$ cat src/rtl/mult_pkg.sv
// Shared types for the iterative radix-4 Booth multiplier: FSM states, Booth digits and
// the digit-count helper used to size the iteration.
package mult_pkg;

  typedef enum logic [1:0] {StIdle, StCalc, StDone} state_e;

  typedef enum logic [2:0] {Zero, Pos1, Pos2, Neg1, Neg2} booth_digit_e;

  // Multiplier extended by one bit, then padded to even width: one digit per bit pair.
  function automatic int unsigned booth_iter(input int unsigned b_dw);
    return (b_dw + 2) / 2;
  endfunction

endpackage

$ cat src/rtl/booth_r4_enc.sv
// Radix-4 modified Booth encoder: maps a 3-bit multiplier window {b[2i+1], b[2i], b[2i-1]}
// to a digit in {0, +1, +2, -1, -2}.
module booth_r4_enc
  import mult_pkg::*;
(
  input  logic [2:0]   win_i,
  output booth_digit_e digit_o
);

  always_comb begin
    digit_o = Zero;
    unique case (win_i)
      3'b001, 3'b010: digit_o = Pos1;
      3'b011:         digit_o = Pos2;
      3'b100:         digit_o = Neg2;
      3'b101, 3'b110: digit_o = Neg1;
      default:        digit_o = Zero;
    endcase
  end

endmodule

$ cat src/rtl/mult_booth_iter.sv
// Iterative radix-4 Booth multiplier, one digit per cycle, signed or unsigned operands,
// valid/ready handshake on both sides with a registered, stable product.
module mult_booth_iter
  import mult_pkg::*;
#(
  parameter int unsigned A_DW = 8,
  parameter int unsigned B_DW = 8,
  parameter int unsigned C_DW = A_DW + B_DW
) (
  input  logic            clk_i,
  input  logic            rst_ni,
  input  logic            in_valid_i,
  output logic            in_ready_o,
  input  logic [A_DW-1:0] a_i,
  input  logic [B_DW-1:0] b_i,
  input  logic            signed_i,
  output logic            out_valid_o,
  input  logic            out_ready_i,
  output logic [C_DW-1:0] c_o
);

  localparam int unsigned Iter = booth_iter(B_DW);
  localparam int unsigned BeW  = 2 * Iter;
  localparam int unsigned AccW = C_DW + 2;
  localparam int unsigned CntW = $clog2(Iter) + 1;

  localparam logic [CntW-1:0] LastCnt = CntW'(Iter - 1);
  localparam logic [CntW-1:0] CntOne  = CntW'(1);
  localparam logic [AccW-1:0] AccOne  = AccW'(1);

  state_e          state_q, state_d;
  logic [CntW-1:0] cnt_q, cnt_d;
  logic [AccW-1:0] acc_q, acc_d;
  logic [AccW-1:0] mcand_q, mcand_d;
  logic [BeW:0]    bwin_q, bwin_d;
  logic            in_ready_q, in_ready_d;
  logic            out_valid_q, out_valid_d;
  logic [C_DW-1:0] c_q, c_d;

  booth_digit_e    digit;
  logic [AccW-1:0] pp;
  logic [AccW-1:0] acc_sum;

  // Window is always the low three bits; the multiplier shifts right by two each digit.
  booth_r4_enc u_enc (
    .win_i  (bwin_q[2:0]),
    .digit_o(digit)
  );

  // Multiplicand is pre-shifted by 2*i in its own register, so no variable shifter is needed.
  always_comb begin
    pp = '0;
    unique case (digit)
      Pos1:    pp = mcand_q;
      Pos2:    pp = mcand_q << 1;
      Neg1:    pp = ~mcand_q + AccOne;
      Neg2:    pp = ~(mcand_q << 1) + AccOne;
      default: pp = '0;
    endcase
  end

  assign acc_sum = acc_q + pp;

  always_comb begin
    state_d     = state_q;
    cnt_d       = cnt_q;
    acc_d       = acc_q;
    mcand_d     = mcand_q;
    bwin_d      = bwin_q;
    in_ready_d  = in_ready_q;
    out_valid_d = out_valid_q;
    c_d         = c_q;

    unique case (state_q)
      StIdle: begin
        if (in_valid_i) begin
          state_d    = StCalc;
          cnt_d      = '0;
          acc_d      = '0;
          mcand_d    = {{(AccW - A_DW){signed_i & a_i[A_DW-1]}}, a_i};
          bwin_d     = {{(BeW - B_DW){signed_i & b_i[B_DW-1]}}, b_i, 1'b0};
          in_ready_d = 1'b0;
        end
      end
      StCalc: begin
        acc_d   = acc_sum;
        mcand_d = mcand_q << 2;
        bwin_d  = bwin_q >> 2;
        cnt_d   = cnt_q + CntOne;
        if (cnt_q == LastCnt) begin
          state_d     = StDone;
          out_valid_d = 1'b1;
          c_d         = acc_sum[C_DW-1:0];
        end
      end
      StDone: begin
        if (out_ready_i) begin
          state_d     = StIdle;
          out_valid_d = 1'b0;
          in_ready_d  = 1'b1;
        end
      end
      default: begin
        state_d     = StIdle;
        out_valid_d = 1'b0;
        in_ready_d  = 1'b1;
      end
    endcase
  end

  always_ff @(posedge clk_i or negedge rst_ni) begin
    if (!rst_ni) begin
      state_q     <= StIdle;
      cnt_q       <= '0;
      acc_q       <= '0;
      mcand_q     <= '0;
      bwin_q      <= '0;
      in_ready_q  <= 1'b1;
      out_valid_q <= 1'b0;
      c_q         <= '0;
    end else begin
      state_q     <= state_d;
      cnt_q       <= cnt_d;
      acc_q       <= acc_d;
      mcand_q     <= mcand_d;
      bwin_q      <= bwin_d;
      in_ready_q  <= in_ready_d;
      out_valid_q <= out_valid_d;
      c_q         <= c_d;
    end
  end

  assign in_ready_o  = in_ready_q;
  assign out_valid_o = out_valid_q;
  assign c_o         = c_q;

endmodule

$ cat config.mk
export PLATFORM = ihp-sg13g2
export DESIGN_NAME = mult_booth_iter
export DESIGN_NICKNAME = d
export VERILOG_FILES = /design/src/rtl/mult_pkg.sv /design/src/rtl/booth_r4_enc.sv /design/src/rtl/mult_booth_iter.sv
export SDC_FILE = /design/constraint.sdc
export NUM_CORES = 1
export LEC_CHECK = 0
export BUFFER_PORTS_ARGS = -buffer_cell sg13g2_buf_2
export CORE_MARGIN = 17
export CORE_UTILIZATION = 50
export DETAILED_ROUTE_END_ITERATION = 12
export GPL_ROUTABILITY_DRIVEN = 0
export GPL_TIMING_DRIVEN = 1
export HOLD_SLACK_MARGIN = 0.06
export PLACE_DENSITY_LB_ADDON = 0.05
export SYNTH_ARGS = -nofsm -noshare
export SYNTH_HDL_FRONTEND = slang
export SYNTH_HIERARCHICAL = 1
export SYNTH_SLANG_ARGS = --single-unit
$ cat constraint.sdc
create_clock -name clk_i -period 4.65 [get_ports clk_i]
set_clock_uncertainty 0.2 [all_clocks]
set_input_delay 0.6975 -clock clk_i [delete_from_list [all_inputs] [get_ports clk_i]]
set_output_delay 0.6975 -clock clk_i [all_outputs]
set_load 0.03 [all_outputs]
==> results by group, run 1 <==
Yosys
  – Mapped cell area: between 8000 and 9000 um2
  – Syn Nets: between 600 and 700
  – Flop and latch count out of synthesis: 66
  – Sequential area share after synthesis: 0.374
  – Synth unique cells: 34
  – Syn Area/Cell: 13.2 um2
  – Synth warn: 4
  – Syn Inst Count: 652

Power and ir drop
  – VDD IR max: 5210 uV
  – Leak: between 500 and 600 nW
  – Overall power: 3.39 mW
  – Power per cell area: 361 nW/um2

STA
  – Final Max Tran Viols: 0
  – Setup TNS: 0 ns
  – Final setup violation count: 0
  – Worst Max-Slew Pin Slew: 0.414 ns
  – Max-fanout violation count: 1
  – Final Hold Fails: 0
  – Highest clock rate: 291 MHz
  – Fin crit share: 0.740
  – Worst slew margin: 0.835
  – RSZ-0062 raised after global routing: no
  – Tmin final: around 3.4 ns

Clocking
  – Clk root buf: buf_4
  – Worst-Skew Late Latency: between 0.3 and 0.4 ns
  – CTS tree: done
  – Total setup buffers inserted after CTS: 0
  – H-tree levels: 4
  – TritonCTS buffer count: 17
  – Maximum clock path buffer count: 2
  – Post-CTS Hold Fix Bufs: 0
  – Cts repair resizes: 0
  – # clock sinks: 66
  – Clock slew at reported path FFs: 0.04 ns

Global route
  – GR peak layer: Metal2
  – Global route total overflow: 0
  – Routing usage on Metal4: 0.000843
  – Gr usage total: 0.0903
  – Largest net degree at the start of global routing: 17
  – Metal2 Track Usage GR: 0.233
  – Vias in the first global route: between 4000 and 5000
  – Metal3 Usage GRT: 0.138
  – Initial antenna violation count: 0
  – Global-route wire length before repair: 28500 um

Finish
  – Antenna Cells: 0
  – Fillers: between 900 and 1000
  – Area of the multi-input gates: 4700 um2
  – Cell Count, Final, Fillers Out: 721
  – Syn-to-layout area delta: 8.74%
  – Fraction of layout instances using a drive strength above 1: 0.0846
  – FF+latch area: between 3000 and 4000 um2
  – Final nets: 730

Critical path
  – WP data required: 4.67 ns
  – R2R setup slack: 1.21 ns
  – Crit path kind: flip-flop to flip-flop
  – Crit path launch type: flip-flop
  – Critical Path End Type: flip-flop
  – CP max FO: 8
  – Crit path DAT: around 3.5 ns

Die
  – Core ar.: 16800 um2
  – Initial Util: 0.513
  – Die Ht: 165 um
  – Std cell rows: 34
  – Die width: 165 um
  – Die area: about 27000 um2
  – IO Pins: 39
  – # Taps: 0

Drt
  – Routed WL: 17600 um
  – Average via count per standard cell: 6.51
  – Detailed Route Iter0 Violations: 364
  – DRC viols: 0
  – DR vias: between 4000 and 5000
  – ANT nets after route: 0
  – WL/cell: between 20 and 25 um
  – Pre-antenna DRT Iters: 5

Min path
  – Hold/Removal Path Class: flip-flop to flip-flop

Outcome
  – Status: complete, but fails checks
  – Failing checks: fanout limit

Placement
  – Dpl cells: 690
  – Number of port buffers: 38
  – HPWL Detailed: 13300 um

Run
  – Max Cap Violations: 0
flip-flops by register name, summed over array words and instances (netlist names):
register / count
out_valid_o: 1
mcand_q: 16
bwin_q: 10
cnt_q: 4
state_q: 2
c_o: 16
in_ready_o: 1
acc_q: 16
cell type report:
| type | instances | share of cell area |
|---|---|---|
| inverters | 42 | 0.0243 |
| clock buffers | 17 | 0.0417 |
| flip-flops and latches | 66 | 0.344 |
| clock inverters | 14 | 0.00811 |
| multi-input cells | 486 | 0.500 |
| repair buffers | 96 | 0.0815 |
cell usage after synthesis:
library cell  count  area, um2
mux2_1            6        109
nor2_1           39        283
dfrbpq_1         66       3230
nor4_2            1       21.8
nor4_1            7       76.2
nand3b_1          2       25.4
a22oi_1          33        358
a21oi_2           2       29.0
o21ai_1          95        862
and2_1           20        181
xnor2_1          21        305
and4_1            1       14.5
nand3_1          21        191
or2_1             8       72.6
buf_8             1       23.6
buf_2            11       99.8
a21o_1           15        191
nor2b_2           1       12.7
or4_1             4       58.1
a21oi_1          28        254
nand2_1          99        719
or3_1             6       76.2
nor3_2            1       16.3
buf_1            43        312
nor2_2            1       10.9
nand4_1           9       98.0
a221oi_1         13        189
nand2b_1          9       81.6
xor2_1            8        116
buf_4             3       43.5
nor2b_1           7       63.5
nor3_1           24        218
and3_1            5       63.5
inv_1            42        229
critical path, cell delays in order (launching register included):
cell and delay, ns:
dfrbpq_1 0.23, xor2_1 0.23, buf_1 0.20, buf_1 0.18, nand2b_1 0.13, nor2_1 0.14
mux2_1 0.15, a221oi_1 0.36, a21oi_2 0.15, and2_1 0.10, o21ai_1 0.09, nand4_1 0.25
nor3_1 0.23, nor4_1 0.10, or4_1 0.29, or4_1 0.23, nand3_1 0.05
layer usage:
layer / up-vias / wire (um)
Metal3: 137 / 7660
Metal2: 2131 / 9350
Metal4: 6 / 584
Metal1: 2420 / -
Metal5: - / 25
power by group:
group	internal [mW]	switching [mW]	total [mW]
Clock	0.268	0.189	0.458
Sequential	1.10	0.128	1.23
Combinational	0.632	1.07	1.71
Total	2.00	1.39	3.39
path summary, 6_finish.rpt:
kind	depth (start not counted)	end	startpoint
max	16	c_o[15]	bwin_q[1]
min	2	c_o[3]	c_o[3]
max reg2reg	16	c_o[15]	bwin_q[1]
min reg2reg	2	c_o[3]	c_o[3]
max in group asynchronous	4	mcand_q[3]	rst_ni
min in group asynchronous	1	acc_q[15]	rst_ni
placed cells by master (no fill, tap or decap), types with 2 or more instances in the layout:
cell       n
nand2_1   99
o21ai_1   95
dfrbpq_1  66
buf_1     58
inv_1     56
nor2_1    39
buf_2     38
a22oi_1   33
a21oi_1   28
nor3_1    24
nand3_1   21
xnor2_1   21
and2_1    20
buf_8     16
a21o_1    15
a221oi_1  13
nand4_1    9
nand2b_1   9
or2_1      8
xor2_1     8
nor4_1     7
nor2b_1    7
mux2_1     6
or3_1      6
and3_1     5
or4_1      4
a21oi_2    2
nand3b_1   2
cells by family (layout without fill, tap and decap cells):
logic type      after synthesis  count (layout)  synth area share
simple gates                265             265             0.264
compound gates              186             186             0.218
buf+inv                     100             169            0.0819
flops                        66              66             0.374
xor+xnor                     29              29            0.0487
mux                           6               6            0.0126
through the flow:
stage | worst slack [ns] | utilization | hold slack, ns | instance area [um2]
2_1_floorplan | 1.98 | - | 0.0616 | 8640
3_3_place_gp | 1.36 | 0.530 | 0.0712 | 8920
3_5_place_dp | 1.24 | 0.530 | 0.0760 | 8920
4_1_cts | 1.22 | 0.558 | 0.0855 | 9390
5_1_grt | 0.906 | 0.558 | 0.101 | 9390
6_report | 1.21 | 0.558 | 0.0815 | 9390
Note: power is estimated with default switching activity, not from simulation.
==> run 2: changes to the inputs <==
==> constraint.sdc (replaced) <==
create_clock -name clk_i -period 3.4 [get_ports clk_i]
set_clock_uncertainty 0.2 [all_clocks]
set_input_delay 0.51 -clock clk_i [delete_from_list [all_inputs] [get_ports clk_i]]
set_output_delay 0.51 -clock clk_i [all_outputs]
set_load 0.03 [all_outputs]
==> results by group, run 2 (same netlist as run 1, synthesis figures left out) <==
STA
  – Tmin final: 3.12 ns (-0.317 ns)
  – Max-fanout violation count: 1 (unchanged)
  – Worst Max-Slew Pin Slew: 0.387 ns (-0.0274 ns)
  – Fin crit share: 0.918 (+0.179)
  – Highest clock rate: 320 MHz (+10%)
  – Final Max Tran Viols: 0 (unchanged)
  – Final setup violation count: 0 (unchanged)
  – Worst slew margin: 0.846 (+0.0109)
  – Fin worst setup slack: 0.278 ns (-0.933 ns)
  – Final Hold Fails: 0 (unchanged)
  – RSZ-0062 raised after global routing: no
  – Setup TNS: 0 ns (unchanged)

Clocking
  – CTS tree: done
  – Post-CTS Hold Fix Bufs: 0 (unchanged)
  – Maximum clock path buffer count: 2 (unchanged)
  – Clock slew at reported path FFs: 0.04 ns (about the same)
  – TritonCTS buffer count: 17 (unchanged)
  – H-tree levels: 4 (unchanged)
  – Clk root buf: buf_4
  – # clock sinks: 66 (unchanged)
  – Worst-Skew Late Latency: 0.34 ns (about the same)

Power and ir drop
  – Leak: 493 nW (-2.7%)
  – NetSw: 1.90 mW (+37%)
  – Power per cell area: 491 nW/um2 (+36%)
  – Part of the power in registers: 0.358 (-0.004)
  – VDD IR max: 7130 uV (+37%)
  – Clock share of power: 0.133 (-0.002)
  – Sw Share: 0.407 (-0.00291)
  – Overall power: 4.68 mW (+38%)
  – Int Pwr: 2.77 mW (+39%)
  – Combinational share of power: 0.508 (+0.005)

Finish
  – Final nets: 747 (+2.3%)
  – FF+latch area: 3230 um2 (unchanged)
  – Fraction of layout instances using a drive strength above 1: 0.0894 (+0.00483)
  – Fillers: 997 (+2.6%)
  – Antenna Cells: 0 (unchanged)
  – Design Area, Final: 9530 um2 (+1.5%)
  – Most common cell after layout, fill and taps aside: nand2_1
  – Area of the multi-input gates: 4700 um2 (about the same)
  – Syn-to-layout area delta: 10.4%
  – Most frequent cells in the layout: nand2_1, o21ai_1, buf_1

Die
  – Core ar.: 16800 um2 (unchanged)
  – Die area: 27400 um2 (unchanged)
  – Die Ht: 165 um (unchanged)
  – IO Pins: 39 (unchanged)
  – Initial Util: 0.513 (unchanged)
  – Die width: 165 um (unchanged)
  – # Taps: 0 (unchanged)
  – Std cell rows: 34 (unchanged)

Min path
  – Hold Path End: c_o[5]
  – Hold/Removal Path Class: flip-flop to flip-flop
  – WHS Path Cells: 2 (unchanged)
  – Hold path startpoint: c_o[5]

Drt
  – Length of routed wiring on Metal2: 9320 um (-0.36%)
  – WL/cell: 23.8 um (-2.7%)
  – Detailed Route Iter0 Violations: 340 (-6.6%)
  – DRC viols: 0 (unchanged)
  – ANT nets after route: 0 (unchanged)
  – Metal3 WL: 7700 um (+0.61%)
  – DR top layer: Metal4
  – Average via count per standard cell: 6.54 (+0.46%)
  – WL Metal4: 525 um (-10%)
  – Pre-antenna DRT Iters: 4 (-1)
  – Routed WL: 17500 um (-0.41%)
  – DR vias: 4827 (+2.8%)

Placement
  – DP Area: 9000 um2 (+0.85%)
  – Number of port buffers: 38 (unchanged)
  – Post-Place Worst Slack: 0.214 ns (-1.02 ns)
  – HPWL Detailed: 13500 um (+1.5%)

Critical path
  – RR Endpoint: c_o[15]
  – FF-to-FF path depth: 18 (+2)
  – Crit path kind: flip-flop to flip-flop
  – WP data required: 3.42 ns (-1.25 ns)
  – Worst r2r src: bwin_q[1]
  – Crit path DAT: 3.15 ns (-0.31 ns)
  – Crit path launch type: flip-flop
  – R2R setup slack: 0.28 ns (-0.93 ns)
  – CP max FO: 8 (unchanged)
  – Critical Path End Type: flip-flop

Global route
  – Gr usage total: 0.0905 (+0.000148)
  – Largest net degree at the start of global routing: 17 (unchanged)
  – Global route total overflow: 0 (unchanged)
  – Global-route wire length before repair: 28600 um (+0.58%)
  – Vias in the first global route: 4610 (+1.3%)
  – Initial antenna violation count: 0 (unchanged)

Outcome
  – Failing checks: fanout limit
  – Status: complete, but fails checks

Run
  – Max Cap Violations: 0 (unchanged)
==> run 2: cell types whose count changed in the layout (fill, tap and decap cells not counted), sizes merged <==
cell,before,now
buf,113,130
==> run 2: what timing repair did <==
| item | in CTS | in global routing |
|---|---|---|
| endpoints found under the setup margin | 0 | 6 |
| setup buffers | 0 | 7 |
| gates resized for setup | 0 | 1 |
==> run 2: how the worst max path moves through the flow <==
| stage | to | from |
|---|---|---|
| after floorplan | c_o[15] | mcand_q[0] |
| after global placement | c_o[12] | bwin_q[1] |
| after detailed placement | c_o[15] | bwin_q[1] |
| after CTS | c_o[15] | bwin_q[1] |
| after global routing | c_o[15] | bwin_q[2] |
| final | c_o[15] | bwin_q[1] |
==> run 2: power by group through the flow <==
stage / clock, mW / sequential, mW / combinational [mW]
after floorplan: 0 / 1.68 / 1.79
after global placement: 0 / 1.68 / 2.28
after detailed placement: 0 / 1.69 / 2.33
after CTS: 0.635 / 1.68 / 2.35
after global routing: 0.672 / 1.71 / 2.65
final: 0.624 / 1.67 / 2.38
==> run 2: metrics by stage <==
stage	instances	util	hold WS [ns]
6_report	738	0.566	0.0834
5_1_grt	738	0.566	0.0991
4_1_cts	731	0.562	0.0858
3_5_place_dp	700	0.534	0.0764
3_3_place_gp	700	0.534	0.0699
2_1_floorplan	652	-	0.0616
==> run 2: worst max-delay path, stage by stage (launching register included) <==
cell and delay, ns:
dfrbpq_1 0.22, xnor2_1 0.12, a21oi_1 0.21, buf_1 0.19, buf_1 0.18, and2_1 0.12
a22oi_1 0.05, a21oi_1 0.09, or3_1 0.17, a21oi_1 0.11, o21ai_1 0.25, a22oi_1 0.18
buf_1 0.10, a21o_1 0.12, a22oi_1 0.11, a21oi_1 0.10, or4_1 0.22, or4_1 0.21
nand3_1 0.04
==> run 2: area by class of cell <==
| type | count | area share |
|---|---|---|
| multi-input cells | 486 | 0.493 |
| flip-flops and latches | 66 | 0.339 |
| repair buffers | 113 | 0.0946 |
| clock inverters | 14 | 0.00800 |
| inverters | 42 | 0.0240 |
| clock buffers | 17 | 0.0411 |
==> run 2: routing by layer <==
metal | global-route usage | vias up
Metal5 | 0 | -
Metal4 | 0 | 0
Metal3 | 0.139 | 137
Metal2 | 0.234 | 2231
Metal1 | - | 2459
==> run 3: changes to the inputs <==
--- a/config.mk
+++ b/config.mk
@@ -7,7 +7,7 @@
 export LEC_CHECK = 0
 export BUFFER_PORTS_ARGS = -buffer_cell sg13g2_buf_2
 export CORE_MARGIN = 17
-export CORE_UTILIZATION = 50
+export CORE_UTILIZATION = 45
 export DETAILED_ROUTE_END_ITERATION = 12
 export GPL_ROUTABILITY_DRIVEN = 0
 export GPL_TIMING_DRIVEN = 1
==> results by group, run 3 (same netlist as run 1, synthesis figures left out) <==
Outcome
  – Status: complete, but fails checks
  – Failing checks: fanout limit

Finish
  – Most common cell after layout, fill and taps aside: nand2_1
  – Syn-to-layout area delta: 10.3% (about the same)
  – Final nets: 745 (-0.27%)
  – Antenna Cells: 0 (unchanged)
  – Most frequent cells in the layout: nand2_1, o21ai_1, buf_1
  – Cell Count, Final, Fillers Out: 736 (-0.27%)
  – Final core occ: 0.506 (-0.0598)
  – Fraction of layout instances using a drive strength above 1: 0.0924 (+0.00296)

Die
  – Die width: 173 um (+4.3%)
  – Die area: 29800 um2 (+8.8%)
  – Initial Util: 0.459 (-0.0537)
  – Std cell rows: 36 (+5.9%)
  – IO Pins: 39 (unchanged)
  – Die Ht: 173 um (+4.3%)
  – # Taps: 0 (unchanged)
  – Core ar.: 18800 um2 (+12%)

Drt
  – WL/cell: 24.9 um (+4.5%)
  – Pre-antenna DRT Iters: 5 (+1)
  – ANT nets after route: 0 (unchanged)
  – Average via count per standard cell: 6.54 (about the same)
  – Routed WL: 18300 um (+4.3%)
  – DR vias: 4811 (-0.33%)
  – Detailed Route Iter0 Violations: 386 (+14%)
  – DRC viols: 0 (unchanged)

Clocking
  – TritonCTS buffer count: 17 (unchanged)
  – # clock sinks: 66 (unchanged)
  – CTS tree: done
  – Post-CTS Hold Fix Bufs: 0 (unchanged)
  – H-tree levels: 4 (unchanged)
  – Clk root buf: buf_4
  – Maximum clock path buffer count: 2 (unchanged)
  – Worst-Skew Late Latency: 0.34 ns (about the same)
  – Clock slew at reported path FFs: 0.03 ns (about the same)

STA
  – Final setup violation count: 0 (unchanged)
  – RSZ-0062 raised after global routing: no
  – Worst Max-Slew Pin Slew: 0.409 ns (+0.0222 ns)
  – Final Max Tran Viols: 0 (unchanged)
  – Tmin final: 3.14 ns (+0.0191 ns)
  – Fin crit share: 0.924 (+0.00560)
  – Max-fanout violation count: 1 (unchanged)
  – Final Hold Fails: 0 (unchanged)
  – Setup TNS: 0 ns (unchanged)
  – Highest clock rate: 318 MHz (-0.61%)
  – Worst slew margin: 0.837 (-0.00884)

Placement
  – Dpl cells: 698 (-0.29%)
  – Number of port buffers: 38 (unchanged)
  – HPWL Detailed: 14000 um (+3.5%)

Power and ir drop
  – VDD IR max: 9330 uV (+31%)
  – Overall power: 4.69 mW (+0.35%)
  – Leak: 620 nW (+26%)
  – Power per cell area: 493 nW/um2 (+0.45%)

Global route
  – Global route total overflow: 0 (unchanged)
  – Initial antenna violation count: 0 (unchanged)
  – Gr usage total: 0.0869 (-0.00355)
  – Largest net degree at the start of global routing: 17 (unchanged)
  – Vias in the first global route: 4704 (+2.0%)
  – Global-route wire length before repair: 29700 um (+3.8%)

Critical path
  – WP data required: 3.42 ns (about the same)
  – Crit path launch type: flip-flop
  – Crit path kind: flip-flop to flip-flop
  – CP max FO: 8 (unchanged)
  – Critical Path End Type: flip-flop
  – Crit path DAT: 3.16 ns (about the same)

Run
  – Max Cap Violations: 0 (unchanged)

Min path
  – Hold/Removal Path Class: flip-flop to flip-flop
==> run 3: final timing paths <==
| check | start | endpoint | slack (ns) | cells after the start |
|---|---|---|---|---|
| min in group asynchronous | rst_ni | acc_q[15] | 0.22 | 1 |
| worst max-delay path | mcand_q[0] | c_o[15] | 0.26 | 14 |
| worst min register to register | c_o[3] | c_o[3] | 0.08 | 2 |
| worst max register to register | mcand_q[0] | c_o[15] | 0.26 | 14 |
| max in group asynchronous | rst_ni | c_o[6] | 1.95 | 4 |
| worst min-delay path | c_o[3] | c_o[3] | 0.08 | 2 |
==> run 3: area by class of cell <==
type                            count  area (um2)
Fill cell                        1142        9290
Multi-Input combinational cell    486        4710
Sequential cell                    66        3230
Timing Repair Buffer              111         882
Clock buffer                       17         392
Inverter                           42         230
Clock inverter                     14        76.2
==> run 3: per-stage QoR <==
step	hold slack [ns]	setup WS, ns	area (um2)
after floorplan	0.0616	0.731	8640
after global placement	0.0719	0.332	8980
after global routing	0.100	0.0138	9520
after detailed placement	0.0760	0.259	8980
final	0.0829	0.259	9520
after CTS	0.0854	0.232	9450
==> run 3: routing by layer <==
metal   vias up  wire [um]  GRT usage
Metal1     2451          -          -
Metal4        0        808   0.000153
Metal2     2226       9230      0.220
Metal3      134       8260      0.137
Metal5        -          0          0
==> run 3: critical path, cell delays in order, from the launching register on <==
cell      delay (ns)
dfrbpq_1        0.27
or4_1           0.36
nor4_1          0.37
mux2_1          0.24
a221oi_1        0.22
buf_1           0.17
o21ai_1         0.08
o21ai_1         0.13
nor2b_2         0.20
nand2_1         0.08
o21ai_1         0.10
nor4_1          0.09
or4_1           0.26
or4_1           0.22
nand3_1         0.05
==> run 3: report_power, final <==
part	internal [mW]	switching (mW)
logic	0.903	1.50
registers	1.50	0.178
clock network	0.367	0.243
total	2.77	1.92
==> run 3: what timing repair did <==
item,4_1_cts,5_1_grt
endpoints found under the setup margin,0,6
setup buffers,0,7
resized for setup,0,3
